### config.mk
export PLATFORM = asap7
export DESIGN_NAME = alu_serdes_flat
export DESIGN_NICKNAME = d
export VERILOG_FILES = /design/src/rtl/alu_serdes_if.sv /design/src/rtl/alu_serdes.sv /design/src/flat_wrapper.sv
export SDC_FILE = /design/constraint.sdc
export NUM_CORES = 1
export LEC_CHECK = 0
export BUFFER_PORTS_ARGS = -buffer_cell BUFx2_ASAP7_75t_R
export CAP_MARGIN = 30
export CELL_PAD_IN_SITES_DETAIL_PLACEMENT = 1
export CELL_PAD_IN_SITES_GLOBAL_PLACEMENT = 1
export CORE_MARGIN = 1
export CORE_UTILIZATION = 40
export CORNER = TC
export CTS_BUF_LIST = BUFx16f_ASAP7_75t_R
export DETAILED_ROUTE_END_ITERATION = 8
export HOLD_SLACK_MARGIN = 10.0
export PLACE_DENSITY_LB_ADDON = 0.1
export SLEW_MARGIN = 20
export SYNTH_ARGS = -nofsm -noshare
export SYNTH_HDL_FRONTEND = slang
export SYNTH_SLANG_ARGS = --single-unit
### constraint.sdc
# times in ps, capacitances in fF
create_clock -name clk -period 260 [get_ports clk]
set_clock_uncertainty 15 [all_clocks]
set_input_delay 52 -clock clk [delete_from_list [all_inputs] [get_ports clk]]
set_output_delay 52 -clock clk [all_outputs]
set_load 1 [all_outputs]
### src/rtl/alu_serdes_if.sv
// Operand/result handshake bundle plus the serial ALU-side port group.
// The master side is the bus/ALU environment; the slave side is the serdes.
interface alu_serdes_if #(
    parameter int REG_BITS = 8,
    parameter int NSHIFT   = 2
);
    localparam int OPW = 2 * REG_BITS;

    logic              load_valid;
    logic              load_ready;
    logic [OPW-1:0]    load_data;
    logic              load_pair;
    logic              alu_op_valid;
    logic              alu_op_done;
    logic [NSHIFT-1:0] alu_data_in;
    logic [NSHIFT-1:0] alu_data_out;
    logic              result_valid;
    logic              result_ready;
    logic [OPW-1:0]    result_data;
    logic              sync_error;

    modport master (
        output load_valid, load_data, load_pair, alu_op_done, alu_data_out, result_ready,
        input  load_ready, alu_op_valid, alu_data_in, result_valid, result_data, sync_error
    );

    modport slave (
        input  load_valid, load_data, load_pair, alu_op_done, alu_data_out, result_ready,
        output load_ready, alu_op_valid, alu_data_in, result_valid, result_data, sync_error
    );
endinterface

### src/rtl/alu_serdes.sv
// Feeds a byte or register-pair operand to the serial ALU one chunk per
// cycle (LSB chunk first) and collects the returned chunks into a
// parallel result offered on a valid/ready port.
//
// state   | meaning
// --------+-----------------------------------------------------------
// S_EMPTY | idle, accepting an operand
// S_RUN   | ALU op_valid held; shifting src out and data_out into cap
// S_DONE  | result presented until the consumer takes it
module alu_serdes #(
    parameter int REG_BITS = 8,
    parameter int NSHIFT   = 2
) (
    input logic          clk,
    input logic          reset,
    alu_serdes_if.slave  bus
);
    localparam int OPW      = 2 * REG_BITS;
    localparam int NCHUNK   = OPW / NSHIFT;
    localparam int CNT_BITS = $clog2(NCHUNK);
    // Count value on the cycle the ALU should raise op_done.
    localparam logic [CNT_BITS-1:0] DONE_PAIR = CNT_BITS'(NCHUNK - 1);
    localparam logic [CNT_BITS-1:0] DONE_BYTE = CNT_BITS'(REG_BITS / NSHIFT - 1);

    typedef enum logic [1:0] {
        S_EMPTY = 2'd0,
        S_RUN   = 2'd1,
        S_DONE  = 2'd2
    } state_t;

    state_t              state_q, state_d;
    logic [OPW-1:0]      src_q;
    logic [OPW-1:0]      cap_q;
    logic [CNT_BITS-1:0] cnt_q;
    logic                pair_q;
    logic                sync_err_q;

    logic                load_ready_w;
    logic                load_hs_w;
    logic [OPW-1:0]      result_w;
    logic [NSHIFT-1:0]   data_in_w;

    // State register.
    always_ff @(posedge clk) begin
        if (reset) begin
            state_q <= S_EMPTY;
        end else begin
            state_q <= state_d;
        end
    end

    // Next-state: op_done alone ends RUN; DONE may hand straight over to a new RUN.
    always_comb begin
        state_d = state_q;
        unique case (state_q)
            S_EMPTY: if (bus.load_valid)   state_d = S_RUN;
            S_RUN:   if (bus.alu_op_done)  state_d = S_DONE;
            S_DONE:  if (bus.result_ready) state_d = bus.load_valid ? S_RUN : S_EMPTY;
            default: state_d = S_EMPTY;
        endcase
    end

    // Outputs decoded from state and registers; a byte result is right-aligned.
    always_comb begin
        load_ready_w = (state_q == S_EMPTY) || ((state_q == S_DONE) && bus.result_ready);
        data_in_w    = '0;
        result_w     = '0;
        if (state_q == S_RUN) begin
            data_in_w = src_q[NSHIFT-1:0];
        end
        if (state_q == S_DONE) begin
            result_w = pair_q ? cap_q : {{REG_BITS{1'b0}}, cap_q[OPW-1:REG_BITS]};
        end
    end

    assign load_hs_w        = bus.load_valid && load_ready_w;
    assign bus.load_ready   = load_ready_w;
    assign bus.alu_op_valid = (state_q == S_RUN);
    assign bus.alu_data_in  = data_in_w;
    assign bus.result_valid = (state_q == S_DONE);
    assign bus.result_data  = result_w;
    assign bus.sync_error   = sync_err_q;

    // Datapath: load operand, then shift out src and shift in ALU chunks each RUN cycle.
    always_ff @(posedge clk) begin
        if (reset) begin
            src_q      <= '0;
            cap_q      <= '0;
            cnt_q      <= '0;
            pair_q     <= 1'b0;
            sync_err_q <= 1'b0;
        end else if (load_hs_w) begin
            src_q  <= bus.load_pair ? bus.load_data
                                    : {{REG_BITS{1'b0}}, bus.load_data[REG_BITS-1:0]};
            pair_q <= bus.load_pair;
            cnt_q  <= '0;
            cap_q  <= '0;
        end else if (state_q == S_RUN) begin
            src_q <= src_q >> NSHIFT;
            cap_q <= {bus.alu_data_out, cap_q[OPW-1:NSHIFT]};
            cnt_q <= cnt_q + CNT_BITS'(1);
            if (bus.alu_op_done && (cnt_q != (pair_q ? DONE_PAIR : DONE_BYTE))) begin
                sync_err_q <= 1'b1;
            end
        end
    end
endmodule

### src/flat_wrapper.sv
// flat-port wrapper written by rule: the top's interface ports become plain ports
module alu_serdes_flat 
#(
    parameter int REG_BITS = 8,
    parameter int NSHIFT   = 2
)
  (clk, reset, bus_load_valid, bus_load_data, bus_load_pair, bus_alu_op_done, bus_alu_data_out, bus_result_ready, bus_load_ready, bus_alu_op_valid, bus_alu_data_in, bus_result_valid, bus_result_data, bus_sync_error);
  alu_serdes_if #(.REG_BITS(REG_BITS), .NSHIFT(NSHIFT)) bus_i ();
  input logic clk;
  input logic reset;
  input wire logic [$bits(bus_i.load_valid)-1:0] bus_load_valid;
  input wire logic [$bits(bus_i.load_data)-1:0] bus_load_data;
  input wire logic [$bits(bus_i.load_pair)-1:0] bus_load_pair;
  input wire logic [$bits(bus_i.alu_op_done)-1:0] bus_alu_op_done;
  input wire logic [$bits(bus_i.alu_data_out)-1:0] bus_alu_data_out;
  input wire logic [$bits(bus_i.result_ready)-1:0] bus_result_ready;
  output wire logic [$bits(bus_i.load_ready)-1:0] bus_load_ready;
  output wire logic [$bits(bus_i.alu_op_valid)-1:0] bus_alu_op_valid;
  output wire logic [$bits(bus_i.alu_data_in)-1:0] bus_alu_data_in;
  output wire logic [$bits(bus_i.result_valid)-1:0] bus_result_valid;
  output wire logic [$bits(bus_i.result_data)-1:0] bus_result_data;
  output wire logic [$bits(bus_i.sync_error)-1:0] bus_sync_error;
  assign bus_i.load_valid = bus_load_valid;
  assign bus_i.load_data = bus_load_data;
  assign bus_i.load_pair = bus_load_pair;
  assign bus_i.alu_op_done = bus_alu_op_done;
  assign bus_i.alu_data_out = bus_alu_data_out;
  assign bus_i.result_ready = bus_result_ready;
  assign bus_load_ready = bus_i.load_ready;
  assign bus_alu_op_valid = bus_i.alu_op_valid;
  assign bus_alu_data_in = bus_i.alu_data_in;
  assign bus_result_valid = bus_i.result_valid;
  assign bus_result_data = bus_i.result_data;
  assign bus_sync_error = bus_i.sync_error;
  alu_serdes #(.REG_BITS(REG_BITS), .NSHIFT(NSHIFT)) u_core (.clk(clk), .reset(reset), .bus(bus_i));
endmodule
==> results.md, run 1 <==
- The flow ran to the end, but the final reports show violations.
- The final reports fail on negative setup slack.
- The number of hold-repair buffers added at the cts stage is 0.
- The launch point of the critical path is u_core.state_q[0].
- The setup slack after layout is -20.3 ps.
- Measured along the x axis, the die boundary spans 10.5 µm.
- The startpoint of the tightest hold check path is bus_load_data[15].
- The die height is 10.5 µm.
- For this run, the total global-route usage over all layers was measured as 0.0742.
- The via count of the first global-routing pass was 2,271.
- For the worst-skew pair, the clock arrives at the later sink with an insertion delay of 40 ps.
- The cell count after synthesis is 230.
- The die footprint is 110 µm².
- Of all nets on the critical path, the largest fanout is 8.
- The transition time of the tightest slew-check pin is 69.5 ps.
- The first-pass GRT wire length is 1.05 mm.
- In the layout the commonest cells are 39 x DFFHQNx1_ASAP7_75t_R, 38 x INVx1_ASAP7_75t_R, 35 x BUFx3_ASAP7_75t_R.
- The post-place setup slack is 12.3 ps.
- The clock transition at the register clock pins on the worst setup and hold paths after CTS is 11 ps.
- The number of nets handed over by synthesis was 254.
- The area share of the largest cell type after synthesis is 0.393.
- The count of placed standard cells in the final layout, fillers left out is 354.
- In the synthesized netlist the async set-or-reset flop fraction comes to 0.
- The area inside the core boundary is 70.5 µm².
- In this run the worst hold path is classified as in2reg.
- The count of yosys warnings during synthesis is 1.
- Counting the fill cells in the layout gives 534.
- The port buffer count is 45.
- The initial cell density of the core is 0.410.
- Setup repair after global routing could not meet its margin everywhere.
- In the post-synthesis netlist, the biggest area contributors are DFFHQNx1_ASAP7_75t_R 39%, OA211x2_ASAP7_75t_R 10%, AO21x1_ASAP7_75t_R 8.8%, INVx1_ASAP7_75t_R 6.0%, OR3x1_ASAP7_75t_R 4.8%.
- Max-cap violations in this run came to 0.
- The origin of the critical flop-to-flop path is u_core.state_q[0].
- Setup violations remaining at the end of the flow were counted as 19.
- Summed over all cells, the static leakage comes to 38.3 nW.
- After routing, the total negative slack on setup checks comes to -300 ps.
- The number of optimization iterations in the first detailed-route pass is 2.
- The largest buffer count on any clock path is 2.
- The final layout contains routed wiring with a total length of 646 µm.
- The tree is rooted in a BUFx16f_ASAP7_75t_R.
- The worst ir drop on vdd is 3.98 mV.
- The netlist area before placement is 28.9 µm².
- The post-detailed-route wirelength per cell is 1.82 µm.
- In the routed layout, each cell is associated on average with a via count of 6.44.
- The worst setup path is launched from a flop.
- After routing the design area is 37.8 µm².
- In this run, CTS created clock tree buffers numbering 5.
- The antenna diode count is 0.
- The total via count in the routed design is 2,278.
- The clock net in this run drives a total of 39 sinks.
- The boundary pin count is 46.
- Routability-driven placement finished with a final weighted congestion of 0.499.
- Data arrives at the worst endpoint at 213 ps.
- TritonCTS built the clock tree.
- Of the cells placed in the final design, the portion with a size suffix greater than 1 is 0.455.
- The cell area reported after detailed placement is 33.8 µm².
- Dividing total power by cell area gives a power density of 14,000 nW/µm².
- Measured against its own limit, the worst slew margin works out to 0.783.
- The final hold slack is 18.2 ps.
- The final hold violation count was 0.
- Once placement completed, the tool counted placed cells totaling 333.
- The library cell used most frequently in the layout, excluding fill and tap cells, is DFFHQNx1_ASAP7_75t_R.
- The number of levels the H-tree was split into is 2.
- The minimum period implied by the final worst setup slack is 280 ps.
- Of the synthesized area, sequential elements account for 0.393.
- Among all flip-flop cells after synthesis, the most frequent one is DFFHQNx1_ASAP7_75t_R.
- After floorplanning, the core was divided into 31 placement rows.
- The wire-length estimate of the detail-placed layout is 459 µm.
- The worst setup path is of the reg2out kind.
- The data required time at the worst endpoint is 193 ps.
- Dividing the synthesized area by the synthesized cell count gives 0.126 µm².
- Entering global routing, the biggest net connects 33 pins.
- Summed over all layers, the global routing overflow is 0.
- The count of pins over their slew limit is 0.
- STA classifies the critical path endpoint as a primary output.
- The share of the clock period used by the worst path is 1.08.
- Relative to the synthesized area, the layout overhead comes to 30.8%.
- The detailed router finished its first iteration with 58 violations.
- The remaining antenna violation count after routing is 0.
- The number of different library cells in the post-synthesis netlist is 26.
- Based on the critical path, the design can be clocked at up to 3.57 GHz.
- The net count reported at finish is 315.
- In this run, synthesis produced a sequential element count of 39.
- The detailed-route DRC error count is 0.
- The cell taking the most area after synthesis is DFFHQNx1_ASAP7_75t_R.
## stage by stage
| step | total power, mW | utilization |
|---|---|---|
| 4_1_cts | 0.527 | 0.526 |
| 3_5_place_dp | 0.288 | 0.479 |
| 6_report | 0.530 | 0.537 |
| 5_1_grt | 0.542 | 0.537 |
| 2_1_floorplan | 0.272 | - |
| 3_3_place_gp | 0.287 | 0.479 |
## critical path, cell delays in order (launching register included)
cell	delay (ps)
DFFHQNx1_ASAP7_75t_R	68
INVx2_ASAP7_75t_R	17
OR3x1_ASAP7_75t_R	34
BUFx6f_ASAP7_75t_R	23
NOR2x1_ASAP7_75t_R	11
BUFx3_ASAP7_75t_R	18
## registers in the layout, summed over array words and instances (netlist names)
register               count
u_core.pair_q              1
u_core.bus.sync_error      1
u_core.cap_q              16
u_core.cnt_q               3
u_core.src_q              16
u_core.state_q             2
## power breakdown
part	internal (mW)	switching (mW)
sequential	0.196	0.00670
clock	0.161	0.0754
combinational	0.0495	0.0410
## kinds of logic after synthesis
logic type | after synthesis | share of synthesized area
compound gates | 80 | 0.313
flops | 39 | 0.393
xor+xnor | 1 | 0.00554
simple gates | 50 | 0.164
buf+inv | 60 | 0.124
## layer usage
metal / GRT usage / routed length [µm]
M2: 0.159 / 260
M3: 0.150 / 321
M4: 0.0290 / 45
M5: 0.0218 / 18
M6: 0 / 0
M7: 0 / 0
## area by class of cell
type	instances	area (µm²)	area share
well taps	62	1.81	0.0478
multi-input cells	131	14.1	0.372
inverters	40	1.78	0.0470
repair buffers	74	6.77	0.179
clock inverters	2	0.117	0.00308
clock buffers	6	1.92	0.0509
flip-flops and latches	39	11.4	0.301
## cell usage after synthesis, drive strengths merged (4+ instances only)
master	count
AO32	15
NAND2	9
OR3	16
AND3	6
OA211	25
NOR2	12
AO21	29
INV	40
OA21	4
AOI211	4
DFFHQN	39
BUF	20
## worst paths after layout
kind	endpoint	slack (ps)	depth (start not counted)
worst max-delay path	bus_result_data[8]	-20	5
worst max register to register	u_core.cap_q[14]	4	6
worst min register to register	u_core.bus.sync_error	47	1
worst min-delay path	u_core.src_q[15]	18	2
## timing repair
action / 4_1_cts / 5_1_grt
cloned: 0 / 1
pin swaps: 2 / 2
setup endpoints to repair: 20 / 25
setup buffers: 8 / 5
resized for setup: 23 / 8
Power figures use the tool's default switching activity.
==> run 2, diff against run 1 <==
--- a/config.mk
+++ b/config.mk
@@ -5,7 +5,6 @@
 export SDC_FILE = /design/constraint.sdc
 export NUM_CORES = 1
 export LEC_CHECK = 0
-export BUFFER_PORTS_ARGS = -buffer_cell BUFx2_ASAP7_75t_R
 export CAP_MARGIN = 30
 export CELL_PAD_IN_SITES_DETAIL_PLACEMENT = 1
 export CELL_PAD_IN_SITES_GLOBAL_PLACEMENT = 1
@@ -14,6 +13,7 @@
 export CORNER = TC
 export CTS_BUF_LIST = BUFx16f_ASAP7_75t_R
 export DETAILED_ROUTE_END_ITERATION = 8
+export DONT_BUFFER_PORTS = 1
 export HOLD_SLACK_MARGIN = 10.0
 export PLACE_DENSITY_LB_ADDON = 0.1
 export SLEW_MARGIN = 20
==> run 2 against run 1 <==
The flow still finishes with violations (negative setup slack). Cell count down 7.9%. First-iteration DRC count down 22%. Die area unchanged. Via count down 4.4%. Register-to-register slack about the same. Critical path depth down 2. Critical path type unchanged.
==> results.md, run 2 (synthesis results as in run 1) <==
- The flow ran to the end, but the final reports show violations.
- The final reports fail on negative setup slack.
- The detailed-routed wire length on M4 came to 58 µm (+29%).
- The global-route layer with the greatest usage is M3.
- Setup repair after global routing could not meet its margin everywhere.
- From synthesis to final layout, the design area changed by 21.7%.
- The critical path class is reg2out.
- The clock transition at the register clock pins on the worst setup and hold paths after CTS is 10 ps (about the same).
- The detailed-route DRC error count is 0 (unchanged).
- The port buffer count is 0 (-100%).
- The area of all sequential standard cells came to 11.4 µm² (+0.13%).
- The M4 usage in global routing came to 0.0316 (+0.00257).
- The final hold violation count is 0 (unchanged).
- The final total negative setup slack came to -38.5 ps (+261 ps).
- The cell at the slowest stage of the critical path is DFFHQNx1_ASAP7_75t_R.
- The clock network power share was 0.416 (-0.030).
- The first-pass GRT wire length is 1.02 mm (-2.8%).
- The initial cell density of the core is 0.410 (unchanged).
- The wire length on M2 is 239 µm (-8.1%).
- The M3 usage in global routing came to 0.150 (+0.000282).
- The antenna diode count is 0 (unchanged).
- The M2 usage is 0.146 (-0.0139).
- STA classifies the critical path startpoint as a flop.
- The number of optimization iterations in the first detailed-route pass was 4 (+2).
- The largest buffer count on any clock path is 2 (unchanged).
- The share of the clock period used by the worst path was 1.02 (-0.0584).
- The setup slack after layout came to -5.08 ps (+15.2 ps).
- The via count of the first global-routing pass is 2,191 (-3.5%).
- The switching share of power is 0.237 (+0.00501).
- The minimum period implied by the final worst setup slack is 265 ps (-15.2 ps).
- The wire length after detailed routing is 656 µm (+1.5%).
- The boundary pin count is 46 (unchanged).
- The maximum number of pins on one net before global-route repair is 22 (-33%).
- The total via count in the routed design is 2,178 (-4.4%).
- The net count reported at finish is 288 (-8.6%).
- The library cells used most frequently in the layout, excluding fill and tap cells, are 38 x DFFHQNx1_ASAP7_75t_R, 36 x INVx1_ASAP7_75t_R, 29 x AO21x1_ASAP7_75t_R.
- The die height is 10.5 µm (unchanged).
- The worst ir drop on vdd is 3.80 mV (-4.7%).
- The insertion delay of the later-clocked pin in the worst-skew pair is 41 ps (about the same).
- The TritonCTS buffer count is 5 (unchanged).
- The number of DRC markers in iteration 0 is 45 (-22%).
- The count of pins over their slew limit is 0 (unchanged).
- The cell area reported after detailed placement is 30.3 µm² (-10%).
- The clock tree root buffer cell is BUFx16f_ASAP7_75t_R.
- The data required time at the worst endpoint is 193 ps (about the same).
- The peak fanout along the critical path came to 8 (unchanged).
- The row count came to 31 (unchanged).
- The post-detailed-route wirelength per cell is 2.01 µm (+10%).
- The number of levels the H-tree was split into is 2 (unchanged).
- The leakage power is 33.8 nW (-12%).
- The kind of cell with the highest combined delay along the critical path is simple AND/OR/NAND/NOR gates.
- The total design power was 0.495 mW (-6.6%).
- The achievable clock frequency is 3.77 GHz (+5.7%).
- The area of combinational cells with multiple inputs was 14.0 µm² (-0.31%).
- The worst path buffer plus inverter count was 1 (-2).
- The fill cell total of the finished layout is 508 (-4.9%).
- The most common cell after layout, fill and taps aside is DFFHQNx1_ASAP7_75t_R.
- The total congestion overflow is 0 (unchanged).
- The number of vias per cell is 6.68 (+3.8%).
- The sink count of the clock tree is 39 (unchanged).
- The number of max-capacitance violations reported came to 0 (unchanged).
- The fraction of layout instances using a drive strength above 1 is 0.413 (-0.0426).
- The area inside the core boundary is 70.5 µm² (unchanged).
- The final weighted congestion in routability-driven placement is 0.499 (-0.12%).
- The post-place setup slack is 13.4 ps (+1.08 ps).
- The die footprint is 110 µm² (unchanged).
- The biggest cell delay along the critical path is 64 ps (-4 ps).
- The horizontal die dimension came to 10.5 µm (unchanged).
- The signal on the critical path passes through INVx2 > OR3x2 > NOR2x1.
- The data arrival at the endpoint of the critical path is 198 ps (-15 ps).
- The cell area power density is 14,000 nW/µm² (+0.33%).
- The global-route total usage across every layer was 0.0718 (-0.00242).
- The sequential cell fraction of total power is 0.411 (+0.028).
- The largest registers in the layout are u_core.cap_q: 16 flops, u_core.src_q: 16 flops, u_core.cnt_q: 3 flops.
- The normalized max-slew margin is 0.818 (+0.0351).
- TritonCTS built the clock tree.
- The transition time of the tightest slew-check pin was 58.3 ps (-11.2 ps).
- The internal cell power was 0.377 mW (-7.2%).
- The switching component of the power is 0.117 mW (-4.6%).
- The M3 layer wire length in the routed design is 338 µm (+5.3%).
- The kind of end point of the critical path is a primary output.
- The remaining antenna violation count after routing was 0 (unchanged).
- The count of endpoints failing setup in the final report is 10 (-9).
- The fraction of power consumed by combinational cells came to 0.173 (+0.002).
- In this run the worst hold path is classified as in2reg.
- The post-DP HPWL is 476 µm (+3.7%).
- The cell area after layout is 35.2 µm² (-6.9%).
[run 2: repair_timing]
action                     CTS  global route
cloned                       0             1
resized for setup           12             7
hold endpoints to repair    15             1
hold buffers                15             1
pin swaps                    5             6
setup buffers                5            10
setup endpoints to repair   20            42
[run 2: layout make-up]
| type | instances | share of cell area |
|---|---|---|
| clock buffers | 5 | 0.0455 |
| clock inverters | 2 | 0.00331 |
| inverters | 40 | 0.0513 |
| multi-input cells | 131 | 0.398 |
| flip-flops and latches | 39 | 0.323 |
| well taps | 62 | 0.0513 |
| repair buffers | 47 | 0.127 |
[run 2: worst paths after layout]
kind                                             from                    end  slack, ps  cells past startpoint
worst max-delay path                u_core.state_q[0]    bus_result_data[13]         -5                      3
worst min-delay path              bus_alu_data_out[0]       u_core.cap_q[14]         14                      1
worst max register to register      u_core.state_q[1]        u_core.cap_q[9]          5                      5
worst min register to register  u_core.bus.sync_error  u_core.bus.sync_error         46                      1
[run 2: worst reg2reg max path, stage delays in order, from the launching register on]
cell                  delay [ps]
DFFHQNx2_ASAP7_75t_R          74
BUFx6f_ASAP7_75t_R            28
OA211x2_ASAP7_75t_R           41
NOR2x2_ASAP7_75t_R            27
BUFx6f_ASAP7_75t_R            27
OA211x2_ASAP7_75t_R           29
[run 2: power groups by stage]
stage | registers (mW) | logic (mW) | clock network [mW]
after floorplan | 0.206 | 0.0662 | 0
after CTS | 0.204 | 0.0792 | 0.207
final | 0.203 | 0.0854 | 0.206
after detailed placement | 0.208 | 0.0714 | 0
after global placement | 0.207 | 0.0701 | 0
after global routing | 0.204 | 0.0894 | 0.213
[run 2: routing by layer]
layer	part of all wire	vias to the layer above
M1	-	868
M6	0	0
M2	0.36	1168
M4	0.088	21
M7	0	-
M3	0.52	121
M5	0.029	0
[run 2: through the flow]
| stage | instances | util | hold slack (ps) |
|---|---|---|---|
| 2_1_floorplan | 230 | - | 31.7 |
| 3_3_place_gp | 287 | 0.430 | 33.2 |
| 3_5_place_dp | 287 | 0.430 | 33.1 |
| 4_1_cts | 314 | 0.481 | 10.2 |
| 5_1_grt | 326 | 0.499 | 12.6 |
| 6_report | 326 | 0.499 | 14.1 |
